==> config.mk <==
export PLATFORM = ihp-sg13g2
export DESIGN_NAME = alu_result_buffer
export DESIGN_NICKNAME = d
export VERILOG_FILES = /design/src/rtl/alu_pkg.sv /design/src/rtl/alu_flag_gen.sv /design/src/rtl/alu_result_buffer.sv
export SDC_FILE = /design/constraint.sdc
export NUM_CORES = 1
export LEC_CHECK = 0
export ABC_CLOCK_PERIOD_IN_PS = 1030
export BUFFER_PORTS_ARGS = -buffer_cell sg13g2_buf_1
export CAP_MARGIN = 20
export CORE_MARGIN = 20
export CORE_UTILIZATION = 37
export DETAILED_ROUTE_END_ITERATION = 8
export PLACE_DENSITY = 0.61
export SYNTH_ARGS = -nofsm -noshare
export SYNTH_HDL_FRONTEND = slang
export SYNTH_HIERARCHICAL = 1
export SYNTH_SLANG_ARGS = --single-unit
==> constraint.sdc <==
create_clock -name clk -period 1.03 [get_ports clk]
set_input_delay 0 -clock clk [delete_from_list [all_inputs] [get_ports clk]]
set_output_delay 0 -clock clk [all_outputs]
set_load 0.05 [all_outputs]
==> src/rtl/alu_pkg.sv <==
// rtl/alu_pkg.sv - shared ALU flag layout and default datapath width
package alu_pkg;

  localparam int ALU_W  = 16;
  localparam int FLAG_W = 4;

  // Flag bit positions within a {Z,N,C,V} nibble
  localparam int FLAG_Z = 3;
  localparam int FLAG_N = 2;
  localparam int FLAG_C = 1;
  localparam int FLAG_V = 0;

endpackage

==> src/rtl/alu_flag_gen.sv <==
// rtl/alu_flag_gen.sv - derives {Z,N,C,V} from an ALU result word
module alu_flag_gen
  import alu_pkg::*;
#(
  parameter int WIDTH = ALU_W
) (
  input  logic [WIDTH-1:0]  data,
  input  logic              carry,
  input  logic              ovf,
  output logic [FLAG_W-1:0] flags
);

  always_comb begin
    flags         = '0;
    flags[FLAG_Z] = ~|data;
    flags[FLAG_N] = data[WIDTH-1];
    flags[FLAG_C] = carry;
    flags[FLAG_V] = ovf;
  end

endmodule

==> src/rtl/alu_result_buffer.sv <==
// rtl/alu_result_buffer.sv - FIFO holding ALU results with captured flags
module alu_result_buffer
  import alu_pkg::*;
#(
  parameter int WIDTH = ALU_W,
  parameter int DEPTH = 4
) (
  input  logic                     clk,
  input  logic                     rst_n,
  input  logic                     in_valid,
  output logic                     in_ready,
  input  logic [WIDTH-1:0]         in_data,
  input  logic                     in_carry,
  input  logic                     in_ovf,
  input  logic                     flush,
  output logic                     out_valid,
  input  logic                     out_ready,
  output logic [WIDTH-1:0]         out_data,
  output logic [FLAG_W-1:0]        out_flags,
  output logic [$clog2(DEPTH):0]   count
);

  localparam int AW = $clog2(DEPTH);
  localparam int CW = AW + 1;
  localparam int EW = WIDTH + FLAG_W;
  localparam logic [CW-1:0] FULL = CW'(DEPTH);

  logic [EW-1:0]     mem [DEPTH];
  logic [AW-1:0]     wr_ptr;
  logic [AW-1:0]     rd_ptr;
  logic [CW-1:0]     count_q;
  logic [FLAG_W-1:0] cap_flags;
  logic [EW-1:0]     head;
  logic              wr_en;
  logic              rd_en;

  alu_flag_gen #(.WIDTH(WIDTH)) u_flag_gen (
    .data  (in_data),
    .carry (in_carry),
    .ovf   (in_ovf),
    .flags (cap_flags)
  );

  assign in_ready  = (count_q != FULL);
  assign out_valid = (count_q != '0);
  assign wr_en     = in_valid && in_ready;
  assign rd_en     = out_valid && out_ready;

  // Pointers are exactly AW bits wide, so DEPTH being a power of two makes them wrap on their own
  always_ff @(posedge clk or negedge rst_n) begin
    if (!rst_n) begin
      wr_ptr  <= '0;
      rd_ptr  <= '0;
      count_q <= '0;
    end else if (flush) begin
      wr_ptr  <= '0;
      rd_ptr  <= '0;
      count_q <= '0;
    end else begin
      if (wr_en) wr_ptr <= wr_ptr + 1'b1;
      if (rd_en) rd_ptr <= rd_ptr + 1'b1;
      case ({wr_en, rd_en})
        2'b10:   count_q <= count_q + 1'b1;
        2'b01:   count_q <= count_q - 1'b1;
        default: count_q <= count_q;
      endcase
    end
  end

  always_ff @(posedge clk) begin
    if (wr_en && !flush) mem[wr_ptr] <= {in_data, cap_flags};
  end

  // Storage is never reset, so mask the head whenever nothing valid is held
  assign head      = mem[rd_ptr];
  assign out_data  = out_valid ? head[EW-1:FLAG_W] : '0;
  assign out_flags = out_valid ? head[FLAG_W-1:0]  : '0;
  assign count     = count_q;

endmodule

==> ihp-sg13g2_excerpts/config.mk <==
# From ihp-sg13g2/config.mk (excerpt)
# A value set with ?= is a default, which the design's own settings replace.
export DONT_USE_CELLS += \
sg13g2_lgcp_1 \
sg13g2_sighold \
sg13g2_slgcp_1 \
sg13g2_dfrbp_2
export CORE_MARGIN ?= 17.5
export PLACE_DENSITY ?= 0.65
export MIN_ROUTING_LAYER    ?= Metal2
export MAX_ROUTING_LAYER    ?= Metal5
==> ihp-sg13g2_excerpts/tech.lef <==
# From ihp-sg13g2/lef/sg13g2_tech.lef (excerpt)
LAYER Metal2
  TYPE ROUTING ;
  DIRECTION VERTICAL ;
  PITCH 0.48 ;
  WIDTH 0.20 ;
END Metal2
LAYER Metal3
  TYPE ROUTING ;
  DIRECTION HORIZONTAL ;
  PITCH 0.42 ;
  WIDTH 0.20 ;
END Metal3
LAYER Metal4
  TYPE ROUTING ;
  DIRECTION VERTICAL ;
  PITCH 0.48 ;
  WIDTH 0.20 ;
END Metal4
LAYER Metal5
  TYPE ROUTING ;
  DIRECTION HORIZONTAL ;
  PITCH 0.42 ;
  WIDTH 0.20 ;
END Metal5
# From ihp-sg13g2/lef/sg13g2_stdcell.lef (excerpt)
SITE CoreSite
  CLASS CORE ;
  SIZE 0.48 BY 3.78 ;
END CoreSite
==> ihp-sg13g2_excerpts/setRC.tcl <==
# From ihp-sg13g2/setRC.tcl (excerpt)
# Resistance in kohm and capacitance in pF, per um of wire. Final timing uses extracted values instead.
set_layer_rc -layer Metal2 -resistance 2.53519E-03 -capacitance 1.69121E-04
set_layer_rc -layer Metal3 -resistance 1.54329E-03 -capacitance 1.82832E-04
set_layer_rc -layer Metal4 -resistance 6.31424E-04 -capacitance 1.66454E-04
set_layer_rc -layer Metal5 -resistance 6.84051E-04 -capacitance 8.57431E-05
set_wire_rc -signal -resistance 2.07259E-03 -capacitance 1.73072E-04
set_wire_rc -clock -resistance 2.48603E-03 -capacitance 1.44812E-04
==> ihp-sg13g2_excerpts/cells.lib <==
/* Excerpt of the cell library that the flow read, with its values unchanged. It holds, for a
   selection of cell families, the type with the most total area after synthesis of run 1. Some
   cells of the worst setup path after layout of run 1 are included. Delay tables are given for some
   arcs of that path. Of an arc's conditions, only those that set its delay on the path are kept.
   Further tables are examples, with their first few index points only. Other cells, attributes and
   tables are omitted. */
/* ihp-sg13g2/lib/sg13g2_stdcell_typ_1p20V_25C.lib */
library (sg13g2_stdcell_typ_1p20V_25C) {
  delay_model : table_lookup;
  capacitive_load_unit (1,pf);
  leakage_power_unit : "1pW";
  time_unit : "1ns";
  voltage_unit : "1V";
  nom_temperature : 25;
  nom_voltage : 1.2;
  operating_conditions (sg13g2_stdcell_typ_1p20V_25C) {
    process : 1;
    temperature : 25;
    voltage : 1.2;
  }
  power_lut_template (POWER_7x7ds1) {
    variable_1 : input_transition_time;
    variable_2 : total_output_net_capacitance;
  }
  lu_table_template (TIMING_DELAY_7x7ds1) {
    variable_1 : input_net_transition;
    variable_2 : total_output_net_capacitance;
  }
  power_lut_template (passive_POWER_7x1ds1) {
    variable_1 : input_transition_time;
  }
  cell (sg13g2_and2_1) {
    area : 9.072;
    cell_leakage_power : 137.61;
    pin (X) {
      direction : "output";
      function : "(A*B)";
      max_capacitance : 0.3;
    }
    pin (A) {
      direction : "input";
      capacitance : 0.00254256;
    }
    pin (B) {
      direction : "input";
      capacitance : 0.00253612;
    }
  }
  cell (sg13g2_buf_8) {
    area : 23.5872;
    pin (X) {
      direction : "output";
      function : "A";
      max_capacitance : 2.4;
      timing () {
        related_pin : "A";
        timing_sense : positive_unate;
        timing_type : combinational;
        cell_fall (TIMING_DELAY_7x7ds1) {
          index_1 ("0.0186, 0.0966, 0.174, 0.3294, 0.6408, 1.263, 2.5074");
          index_2 ("0.001, 0.1872, 0.312, 0.5184, 0.864, 1.44, 2.4");
          values ( \
            "0.0630408, 0.128584, 0.164302, 0.222447, 0.319423, 0.480942, 0.749679", \
            "0.100198, 0.166951, 0.202729, 0.260967, 0.357986, 0.519298, 0.787991", \
            "0.124937, 0.193854, 0.229647, 0.287936, 0.384826, 0.546217, 0.814808", \
            "0.160674, 0.234479, 0.270332, 0.328381, 0.425315, 0.58644, 0.855168", \
            "0.209615, 0.292884, 0.329405, 0.386781, 0.483137, 0.643491, 0.912004", \
            "0.270826, 0.368124, 0.405768, 0.465241, 0.5607, 0.720198, 0.98756", \
            "0.347584, 0.465706, 0.509064, 0.569767, 0.666411, 0.82741, 1.09411" \
          );
        }
      }
    }
    pin (A) {
      direction : "input";
      capacitance : 0.00856578;
    }
  }
  cell (sg13g2_dfrbpq_1) {
    area : 48.9888;
    cell_leakage_power : 510.516;
    pin (Q) {
      direction : "output";
      function : "IQ";
      max_capacitance : 0.3;
    }
    pin (CLK) {
      direction : "input";
      capacitance : 0.00276968;
      internal_power () {
        rise_power (passive_POWER_7x1ds1) {
          index_1 ("0.0186, 0.0966, 0.174");
          values ( \
            "0.0110468, 0.0106605, 0.0106869" \
          );
        }
      }
    }
    pin (D) {
      direction : "input";
      capacitance : 0.00141962;
    }
    pin (RESET_B) {
      direction : "input";
      capacitance : 0.00508666;
    }
    ff (IQ,IQN) {
      clear : "RESET_B'";
      clocked_on : "CLK";
      next_state : "D";
    }
  }
  cell (sg13g2_mux2_1) {
    area : 18.144;
    cell_leakage_power : 246.339;
    pin (X) {
      direction : "output";
      function : "(!S*A0)+(S*A1)";
      max_capacitance : 0.3;
      internal_power () {
        related_pin : "S";
        rise_power (POWER_7x7ds1) {
          index_1 ("0.0186, 0.0966");
          index_2 ("0.001, 0.0234");
          values ( \
            "0.00907677, 0.00945737", \
            "0.00898543, 0.00934673" \
          );
        }
      }
    }
    pin (A0) {
      direction : "input";
      capacitance : 0.00278055;
    }
    pin (A1) {
      direction : "input";
      capacitance : 0.00288461;
    }
    pin (S) {
      direction : "input";
      capacitance : 0.00505031;
    }
  }
  cell (sg13g2_mux4_1) {
    area : 38.1024;
    pin (X) {
      direction : "output";
      function : "(A0*(!S0*!S1))+(A1*(S0*!S1))+(A2*(!S0*S1))+(A3*(S0*S1))";
      max_capacitance : 0.3;
      timing () {
        related_pin : "S0";
        timing_sense : negative_unate;
        timing_type : combinational;
        when : "(A2 * !A3 * S1)";
        cell_fall (TIMING_DELAY_7x7ds1) {
          index_1 ("0.0186, 0.0966, 0.174, 0.3294, 0.6408, 1.263, 2.5074");
          index_2 ("0.001, 0.0234, 0.039, 0.0648, 0.108, 0.18, 0.3");
          values ( \
            "0.194835, 0.275779, 0.316005, 0.376246, 0.473544, 0.633285, 0.898353", \
            "0.234428, 0.315231, 0.355565, 0.416041, 0.513167, 0.672991, 0.938279", \
            "0.259685, 0.3404, 0.380296, 0.440952, 0.538142, 0.697789, 0.963171", \
            "0.296848, 0.377372, 0.417106, 0.477745, 0.574825, 0.734406, 0.999884", \
            "0.352369, 0.433161, 0.472763, 0.533236, 0.630368, 0.789764, 1.05485", \
            "0.432988, 0.514317, 0.554269, 0.61458, 0.711835, 0.871289, 1.13639", \
            "0.545097, 0.628162, 0.66899, 0.729649, 0.827378, 0.987331, 1.25271" \
          );
        }
      }
    }
    pin (A0) {
      direction : "input";
      capacitance : 0.0027824;
    }
    pin (A1) {
      direction : "input";
      capacitance : 0.00275974;
    }
    pin (A2) {
      direction : "input";
      capacitance : 0.00278105;
    }
    pin (A3) {
      direction : "input";
      capacitance : 0.00284281;
    }
    pin (S0) {
      direction : "input";
      capacitance : 0.00824878;
    }
    pin (S1) {
      direction : "input";
      capacitance : 0.00501805;
    }
  }
}
The excerpt's cells in the synthesized netlist of run 1
cells by type
  library cell      count  area of all instances (µm²)
  dfrbpq_1          87     4262.0
  mux2_1            82     1487.8
  mux4_1            20     762.0
  and2_1            20     181.4
  other types (23)  70     743.9
  total             279    7437.2

Worst setup path after layout of run 1, arc by arc
Extracted parasitics: loads include the wires, and delays are computed at the effective capacitance, not at the whole load.

launch
  path kind = register -> output
  clock arrival at the launching flip-flop = 0.2944 ns

arc by arc
  library cell  pins    edge in and out  wire delay to the input (ns)  slew at the input (ns)  load capacitance (pF)  cell delay (ns)  arrival at the output (ns)
  dfrbpq_2      CLK->Q  rise->rise       0.0000                        0.0291                  0.0448                 0.2408           0.5353
  buf_8         A->X    rise->rise       0.0005                        0.1004                  0.0803                 0.1251           0.6609
  mux4_1        S0->X   rise->fall       0.0011                        0.0541                  0.0082                 0.2388           0.9008
  and2_2        B->X    fall->fall       0.0001                        0.0526                  0.0101                 0.1047           1.0056
  buf_8         A->X    fall->fall       0.0001                        0.0313                  0.0534                 0.0870           1.0927

end of the path
  arrival = 1.0939 ns
  data required time = 1.0300 ns
  path slack = -0.0639 ns

==> reports/results.txt, run 1 <==
Ratio of cells with drive above 1 in the final layout -> 0.1766
Vias per cell -> 5.434
Synth top area share -> 0.5731
Reg-to-reg slack, setup -> 70 ps
CTS tree -> built
Number of warning messages in the yosys log -> 4
Net count of the finished layout -> 480
Post-synth top cells -> dfrbpq_1 (87), mux2_1 (82), and2_1 (20), mux4_1 (20), buf_4 (10)
Flip-flop cell with the highest count after synthesis -> dfrbpq_1
Core Footprint -> 0.01927 mm^2
ANT nets after route -> 0
WL per Instance -> 27.59 um
Cell type contributing the most total cell area after synthesis -> dfrbpq_1
Chip height -> 181.8 um
Count of pins over their slew limit -> 0
Total routed wirelength -> 12970 um
Reg clk slew, reported paths -> 30 ps
Maximum resistive drop on vdd -> 6882 uV
Number of antenna violations at the first check in global routing -> 0
Global-route wire length before repair -> 20220 um
Data arrival, critical path -> 1090 ps
Core Rows -> 36
Required time of the worst setup path -> 1030 ps
Type of origin of the critical path -> flip-flop
Combined area of all synthesized cells -> 0.007437 mm^2
Number of instances in the synthesized netlist -> 279
Layout overhead on the synthesized area -> 37.13%
DRC violations left -> 0
Filler cell count in the final layout -> 1009
Synth Register Bits -> 87
Largest net degree at the start of global routing -> 17
Number of violations of the max-capacitance limit -> 0
Final-report hold violation count -> 0
Highest net fanout along the worst path -> 6
Die area -> 0.03304 mm^2
Leak -> 658.0 nW
Setup Crit Path Kind -> reg -> out
Clock Path Buffers -> 2
Proportion of synthesized chip area in sequential cells -> 0.5731
Most frequent cell after synthesis -> dfrbpq_1
Total clock buffers created by CTS -> 17
Initial core utilization -> 0.3860
Number of well-tap cells placed -> 0
Worst skew pair latency -> 290 ps
Worst Clk Skew -> 7.050 ps
Horizontal die dimension -> 181.8 um
Via count of the first global-routing pass -> 2905
Via count of the routed design -> 2554
Setup repair after global routing missed its margin -> yes
GP Congestion -> 0.4955
Kind of end point of the critical path -> output pin
Number of failing setup endpoints in the final timing report -> 20
Min-Delay Path Class -> in -> reg
Headroom to the max-slew limit -> 0.9122
Final worst-path setup slack -> -63.91 ps
1st-iter DRT viols -> 97
IO Port Bufs -> 47
Avg Cell Area, Syn -> 26.66 um^2
GRT overflow -> 0
Ranking of synthesized cells by area -> dfrbpq_1 (57%), mux2_1 (20%), mux4_1 (10%)
Final critical-path required period -> 1094 ps
Count of unique library cells instantiated by Yosys -> 27
Drt pass-1 iters -> 4
Cell chosen for the clock root -> buf_8
Final period utilization -> 1.062
Fmax -> 914.2 MHz
Total global-route track usage -> 0.05503
Number of clock sinks seen by CTS -> 87
Post-DP HPWL -> 9692 um
Slew @ Worst Pin -> 220.3 ps
Antenna Cells -> 0
Failing checks -> max-fanout violations, negative setup slack
Io pins -> 48
Fin Setup TNS -> -788.2 ps
Total power per unit cell area -> 1058 mW/mm^2
Total power -> 0.01079 W
Result of the run -> finished, violations left
Number of H-tree levels -> 4
Max-fanout violation count -> 1
## cell usage in the layout, fill, tap and decap left out, types with 9 or more instances in the layout
cell           count
dlygate4sd3_1     20
and2_2             9
mux2_1            82
buf_1             47
buf_4              9
buf_8             30
inv_1             10
tiehi             80
and2_1            11
dfrbpq_1          81
buf_16            18
mux4_1            20
## registers in the layout, summed over array words and instances, names as in the netlist
signal  cells
rd_ptr      2
mem        80
count       3
wr_ptr      2
## power by group
group	switching [W]	internal (W)	total (W)
Combinational	0.000520	0.000892	0.00141
Sequential	0.000265	0.00561	0.00588
Clock	0.00109	0.00241	0.00350
## layout make-up
type                            instances  area (um^2)  area share
Clock buffer                           23        792.9     0.07774
Clock inverter                          9        48.99    0.004803
Inverter                                1        5.443   0.0005337
Multi-Input combinational cell        168         2959      0.2902
Sequential cell                        87         4273      0.4190
Tie cell                               80        580.6     0.05693
Timing Repair Buffer                  102         1539      0.1509
## through the flow
stage                     setup WS [ps]  hold slack (ps)  utilization  area (um^2)  instances
after floorplan                  -44.06            97.01            -         8047        358
after global placement            36.74            238.1       0.4571         8807        410
after detailed placement          35.60            240.5       0.4571         8807        410
after CTS                        -92.71            18.44       0.5210        10040        464
after global routing             -136.0            24.10       0.5293        10200        470
final                            -63.91            41.87       0.5293        10200        470
## kinds of logic after synthesis
kind of cell	count (synthesis)	share of synthesized area
XOR/XNOR	2	0.003903
multiplexers	102	0.3025
flip-flops	87	0.5731
AO/OA/AOI/OAI	9	0.01147
other	1	0.0009758
buffers and inverters	23	0.03269
AND/OR/NAND/NOR	55	0.07538
## critical path: stages (launching register included)
cell and delay (ps):
dfrbpq_2 240, buf_8 130, mux4_1 240, and2_2 100
buf_8 90
## layer usage
metal   GRT usage  routed length, um  up-vias
Metal1          -                  -     1404
Metal3    0.08918               5684       17
Metal4          0                 64        0
Metal2     0.1362               7219     1133
Metal5          0                  0        -
## final timing paths
| kind | start | end | cells past startpoint |
|---|---|---|---|
| setup / recovery | rd_ptr[0] | out_data[5] | 4 |
| hold / removal | flush | count[0] | 3 |
| setup reg to reg | count[0] | mem[2][3] | 6 |
| hold reg to reg | mem[1][11] | mem[1][11] | 1 |
| max in group asynchronous | rst_n | wr_ptr[1] | 1 |
| min in group asynchronous | rst_n | count[0] | 1 |
## timing repair
item,in CTS,in global routing
gates cloned,0,0
hold endpoints to repair,69,0
resized for setup,10,16
setup endpoints to repair,21,82
hold buffers,20,0
pin swaps,3,9
setup buffers,2,6
Note: power is estimated with default switching activity, not from simulation.
==> run 2, diff against run 1 <==
- CORE_UTILIZATION: 37 -> 30
- PLACE_DENSITY: 0.61 -> 0.52
==> reports/results.txt, run 2 (synthesis results as in run 1) <==
Fmax -> 920.9 MHz
Post-route standard cell area excluding fillers -> 0.01016 mm^2
Largest net degree at the start of global routing -> 17
Drt pass-1 iters -> 4
Setup Crit Path Kind -> reg -> out
Leak -> 938.7 nW
Fin Setup TNS -> -515.1 ps
Horizontal die dimension -> 197.5 um
Number of violations of the max-capacitance limit -> 0
Failing checks -> max-fanout violations, negative setup slack
Final-report hold violation count -> 0
Data arrival, critical path -> 1090 ps
Worst slack at placement -> 11.22 ps
Setup repair after global routing missed its margin -> yes
Via count of the first global-routing pass -> 2893
Post-detailed-placement cell area -> 0.008838 mm^2
Antenna Cells -> 0
Required time of the worst setup path -> 1030 ps
Chip height -> 197.5 um
DRC violations left -> 0
Highest net fanout along the worst path -> 7
Peak-usage layer in the global routing report -> Metal2
Vias per cell -> 5.376
Final worst-path setup slack -> -55.84 ps
Reg clk slew, reported paths -> 30 ps
Metal4 Wirelength -> 50 um
Min-Delay Path Class -> in -> reg
GP Congestion -> 0.4908
Register name with the most flops -> mem
IO Port Bufs -> 47
GRT overflow -> 0
Number of failing setup endpoints in the final timing report -> 20
Kind of end point of the critical path -> output pin
Max-fanout violation count -> 1
Count of pins over their slew limit -> 0
Maximum resistive drop on vdd -> 12740 uV
Number of antenna violations at the first check in global routing -> 0
Cell chosen for the clock root -> buf_8
Ratio of cells with drive above 1 in the final layout -> 0.1734
Final critical-path required period -> 1086 ps
Headroom to the max-slew limit -> 0.8933
Type of origin of the critical path -> flip-flop
Total power per unit cell area -> 1065 mW/mm^2
Most common cell after layout, fill and taps aside -> dfrbpq_1
Min Hold Slack -> 32.44 ps
Metal2 usage in global routing -> 0.1167
WL per Instance -> 28.53 um
Max FFs per register -> 80
Core Footprint -> 0.02373 mm^2
Leading cell types in the layout, fill and taps excluded -> dfrbpq_1 (83), mux2_1 (82), tiehi (80), buf_1 (54), buf_8 (33)
Worst Clk Skew -> 4.032 ps
Io pins -> 48
Number of well-tap cells placed -> 0
Final period utilization -> 1.054
Core Rows -> 40
Worst skew pair latency -> 290 ps
Total routed wirelength -> 13500 um
Layout overhead on the synthesized area -> 36.57%
Metal4 usage in global routing -> 0
Via count of the routed design -> 2543
Metal3 routed WL -> 6138 um
CTS tree -> built
Number of H-tree levels -> 4
Total global-route track usage -> 0.04849
1st-iter DRT viols -> 117
Net count of the finished layout -> 483
Result of the run -> finished, violations left
Clock Path Buffers -> 2
Global-route wire length before repair -> 20790 um
Metal3 routing resource usage after global routing -> 0.08102
Total clock buffers created by CTS -> 17
Post-DP HPWL -> 9882 um
Die area -> 0.03899 mm^2
Number of clock sinks seen by CTS -> 87
Slew @ Worst Pin -> 267.4 ps
Total power -> 0.01082 W
ANT nets after route -> 0
Initial core utilization -> 0.3134
Routed length on Metal2 -> 7308 um
[run 2: cell count changes in the layout (fill, tap and decap cells not counted), sizes merged]
cell         delta
buf             +7
dlygate4sd3     -4
[run 2: area by class of cell]
type / instances / area [um^2]
clock buffers: 23 / 792.9
flip-flops and latches: 87 / 4269
inverters: 1 / 5.443
fillers: 1362 / 13580
repair buffers: 105 / 1504
multi-input cells: 168 / 2956
tie cells: 80 / 580.6
clock inverters: 9 / 48.99
[run 2: path summary, 6_finish.rpt]
path	slack, ps	cells past startpoint	from	end
worst min-delay path	30	2	in_data[0]	mem[1][4]
worst min register to register	320	1	mem[2][7]	mem[2][7]
worst max-delay path	-60	4	rd_ptr[0]	out_data[3]
max in group asynchronous	960	1	rst_n	rd_ptr[1]
min in group asynchronous	50	1	rst_n	count[2]
worst max register to register	60	5	wr_ptr[0]	mem[3][8]
[run 2: worst max-delay path, stage by stage, from the launching register on]
cell and delay, ps:
dfrbpq_2 220, buf_8 120, mux4_1 250, and2_2 110
buf_8 90
[run 2: power by group]
part           switching (W)  total, W  internal, W
Clock                0.00110   0.00351      0.00241
Sequential          0.000267   0.00588      0.00561
Combinational       0.000531   0.00143     0.000899
Total                0.00190    0.0108      0.00892
[run 2: layer usage]
| layer | vias to the layer above | part of all wire |
|---|---|---|
| Metal1 | 1405 | - |
| Metal2 | 1131 | 0.54 |
| Metal3 | 7 | 0.45 |
| Metal4 | 0 | 0.0037 |
| Metal5 | - | 0 |
[run 2: timing repair]
item                                   in CTS  in global routing
setup buffers                               5                  5
hold buffers                               16                  0
endpoints found under the hold margin      61                  0
setup endpoints to repair                  34                 68
pin swaps                                   1                  3
gates resized for setup                    17                  9
gates cloned                                0                  0
[run 2: metrics by stage]
stage	util	std cells
2_1_floorplan	-	358
3_3_place_gp	0.3724	415
3_5_place_dp	0.3724	415
4_1_cts	0.4239	468
5_1_grt	0.4280	473
6_report	0.4280	473
==> run 3, diff against run 2 <==
- BUFFER_PORTS_ARGS: -buffer_cell sg13g2_buf_1 -> -buffer_cell sg13g2_buf_2
==> reports/results.txt, run 3 (synthesis results as in run 1) <==
Chip height -> 197.5 um
Total clock buffers created by CTS -> 17
Type of origin of the critical path -> flip-flop
Final-report hold violation count -> 0
Headroom to the max-slew limit -> 0.9130
Total power -> 0.01082 W
Die area -> 0.03899 mm^2
Slew @ Worst Pin -> 218.2 ps
Setup Crit Path Kind -> reg -> out
Min-Delay Path Class -> in -> reg
Final critical-path required period -> 1102 ps
Cell chosen for the clock root -> buf_8
Worst skew pair latency -> 300 ps
Fmax -> 907.7 MHz
Result of the run -> finished, violations left
Clock Path Buffers -> 2
Max FFs per register -> 80
Leak -> 929.8 nW
Layout overhead on the synthesized area -> 37.84%
Highest net fanout along the worst path -> 7
Required time of the worst setup path -> 1030 ps
Vias per cell -> 5.443
Net count of the finished layout -> 484
Horizontal die dimension -> 197.5 um
Number of H-tree levels -> 4
Data arrival, critical path -> 1100 ps
Global-route wire length before repair -> 21070 um
Antenna Cells -> 0
Initial core utilization -> 0.3134
Maximum resistive drop on vdd -> 11660 uV
Total global-route track usage -> 0.04959
Filler cell count in the final layout -> 1372
Final worst-path setup slack -> -71.64 ps
Total routed wirelength -> 13790 um
Drt pass-1 iters -> 4
Largest net degree at the start of global routing -> 17
Number of clock sinks seen by CTS -> 87
ANT nets after route -> 0
Kind of end point of the critical path -> output pin
Core Rows -> 40
Core Footprint -> 0.02373 mm^2
Cell total after placement -> 413
DRC violations left -> 0
Number of well-tap cells placed -> 0
Post-DP HPWL -> 10010 um
Failing checks -> max-fanout violations, negative setup slack
Total power per unit cell area -> 1056 mW/mm^2
Reg clk slew, reported paths -> 30 ps
Via count of the first global-routing pass -> 2891
1st-iter DRT viols -> 72
Setup repair after global routing missed its margin -> yes
Filler-free cell count of the finished design -> 474
IO Port Bufs -> 47
Register name with the most flops -> mem
WL per Instance -> 29.09 um
Ratio of cells with drive above 1 in the final layout -> 0.2405
GP Congestion -> 0.4883
Area used by multi-input combinational logic -> 0.002961 mm^2
Most common cell after layout, fill and taps aside -> dfrbpq_1
Count of pins over their slew limit -> 0
Io pins -> 48
Number of antenna violations at the first check in global routing -> 0
Max-fanout violation count -> 1
GRT overflow -> 0
Leading cell types in the layout, fill and taps excluded -> dfrbpq_1 (83), mux2_1 (82), tiehi (80), buf_2 (31), buf_8 (26)
Number of violations of the max-capacitance limit -> 0
Via count of the routed design -> 2580
Final period utilization -> 1.070
CTS tree -> built
FF/Latch Area -> 0.004269 mm^2
Worst Clk Skew -> 6.908 ps
Number of failing setup endpoints in the final timing report -> 20
run 3: cell count changes in the layout (fill, tap and decap cells not counted), sizes merged:
| cell | before | now |
|---|---|---|
| dlygate4sd3 | 16 | 20 |
| buf | 112 | 109 |
run 3: where the power goes:
| part | switching (W) | internal, W |
|---|---|---|
| logic | 0.000526 | 0.000896 |
| clock network | 0.00111 | 0.00241 |
| registers | 0.000259 | 0.00561 |
run 3: worst paths after layout:
check | start | cells after the start | slack [ps] | endpoint
max | rd_ptr[0] | 4 | -70 | out_data[3]
min | in_valid | 4 | 50 | wr_ptr[1]
max reg2reg | count[0] | 7 | 50 | mem[2][1]
min reg2reg | mem[0][12] | 1 | 310 | mem[0][12]
max in group asynchronous | rst_n | 2 | 680 | wr_ptr[1]
min in group asynchronous | rst_n | 2 | 330 | rd_ptr[0]
run 3: per-stage QoR:
| step | setup TNS [ps] | utilization | worst slack [ps] | area, um^2 | hold slack (ps) |
|---|---|---|---|---|---|
| final | -963.4 | 0.4320 | -71.64 | 10250 | 52.08 |
| after global routing | -2245 | 0.4320 | -139.0 | 10250 | 53.17 |
| after CTS | -1324 | 0.4187 | -94.07 | 9936 | 43.99 |
| after detailed placement | 0 | 0.3631 | 16.78 | 8617 | 219.9 |
| after global placement | 0 | 0.3631 | 20.37 | 8617 | 222.7 |
| after floorplan | -1759 | - | -44.06 | 8047 | 97.01 |
run 3: metal layers:
metal   wire, um  global-route usage
Metal5         0                   0
Metal4       113                   0
Metal3      6097             0.07917
Metal2      7580              0.1241
run 3: layout make-up:
type                    instances  area share
inverters                       1   0.0005310
repair buffers                106      0.1554
flip-flops and latches         87      0.4165
tie cells                      80     0.05664
clock buffers                  23     0.07734
clock inverters                 9    0.004779
multi-input cells             168      0.2888
run 3: repair_timing:
action / 4_1_cts / 5_1_grt
setup endpoints to repair: 21 / 59
gates resized for setup: 29 / 27
pin swaps: 0 / 10
hold buffers: 20 / 0
setup buffers: 0 / 9
endpoints found under the hold margin: 78 / 0
run 3: critical path, cell delays in order, from the launching register on:
cell      delay (ps)
dfrbpq_2         240
buf_8            130
mux4_1           230
and2_2           100
buf_4            100
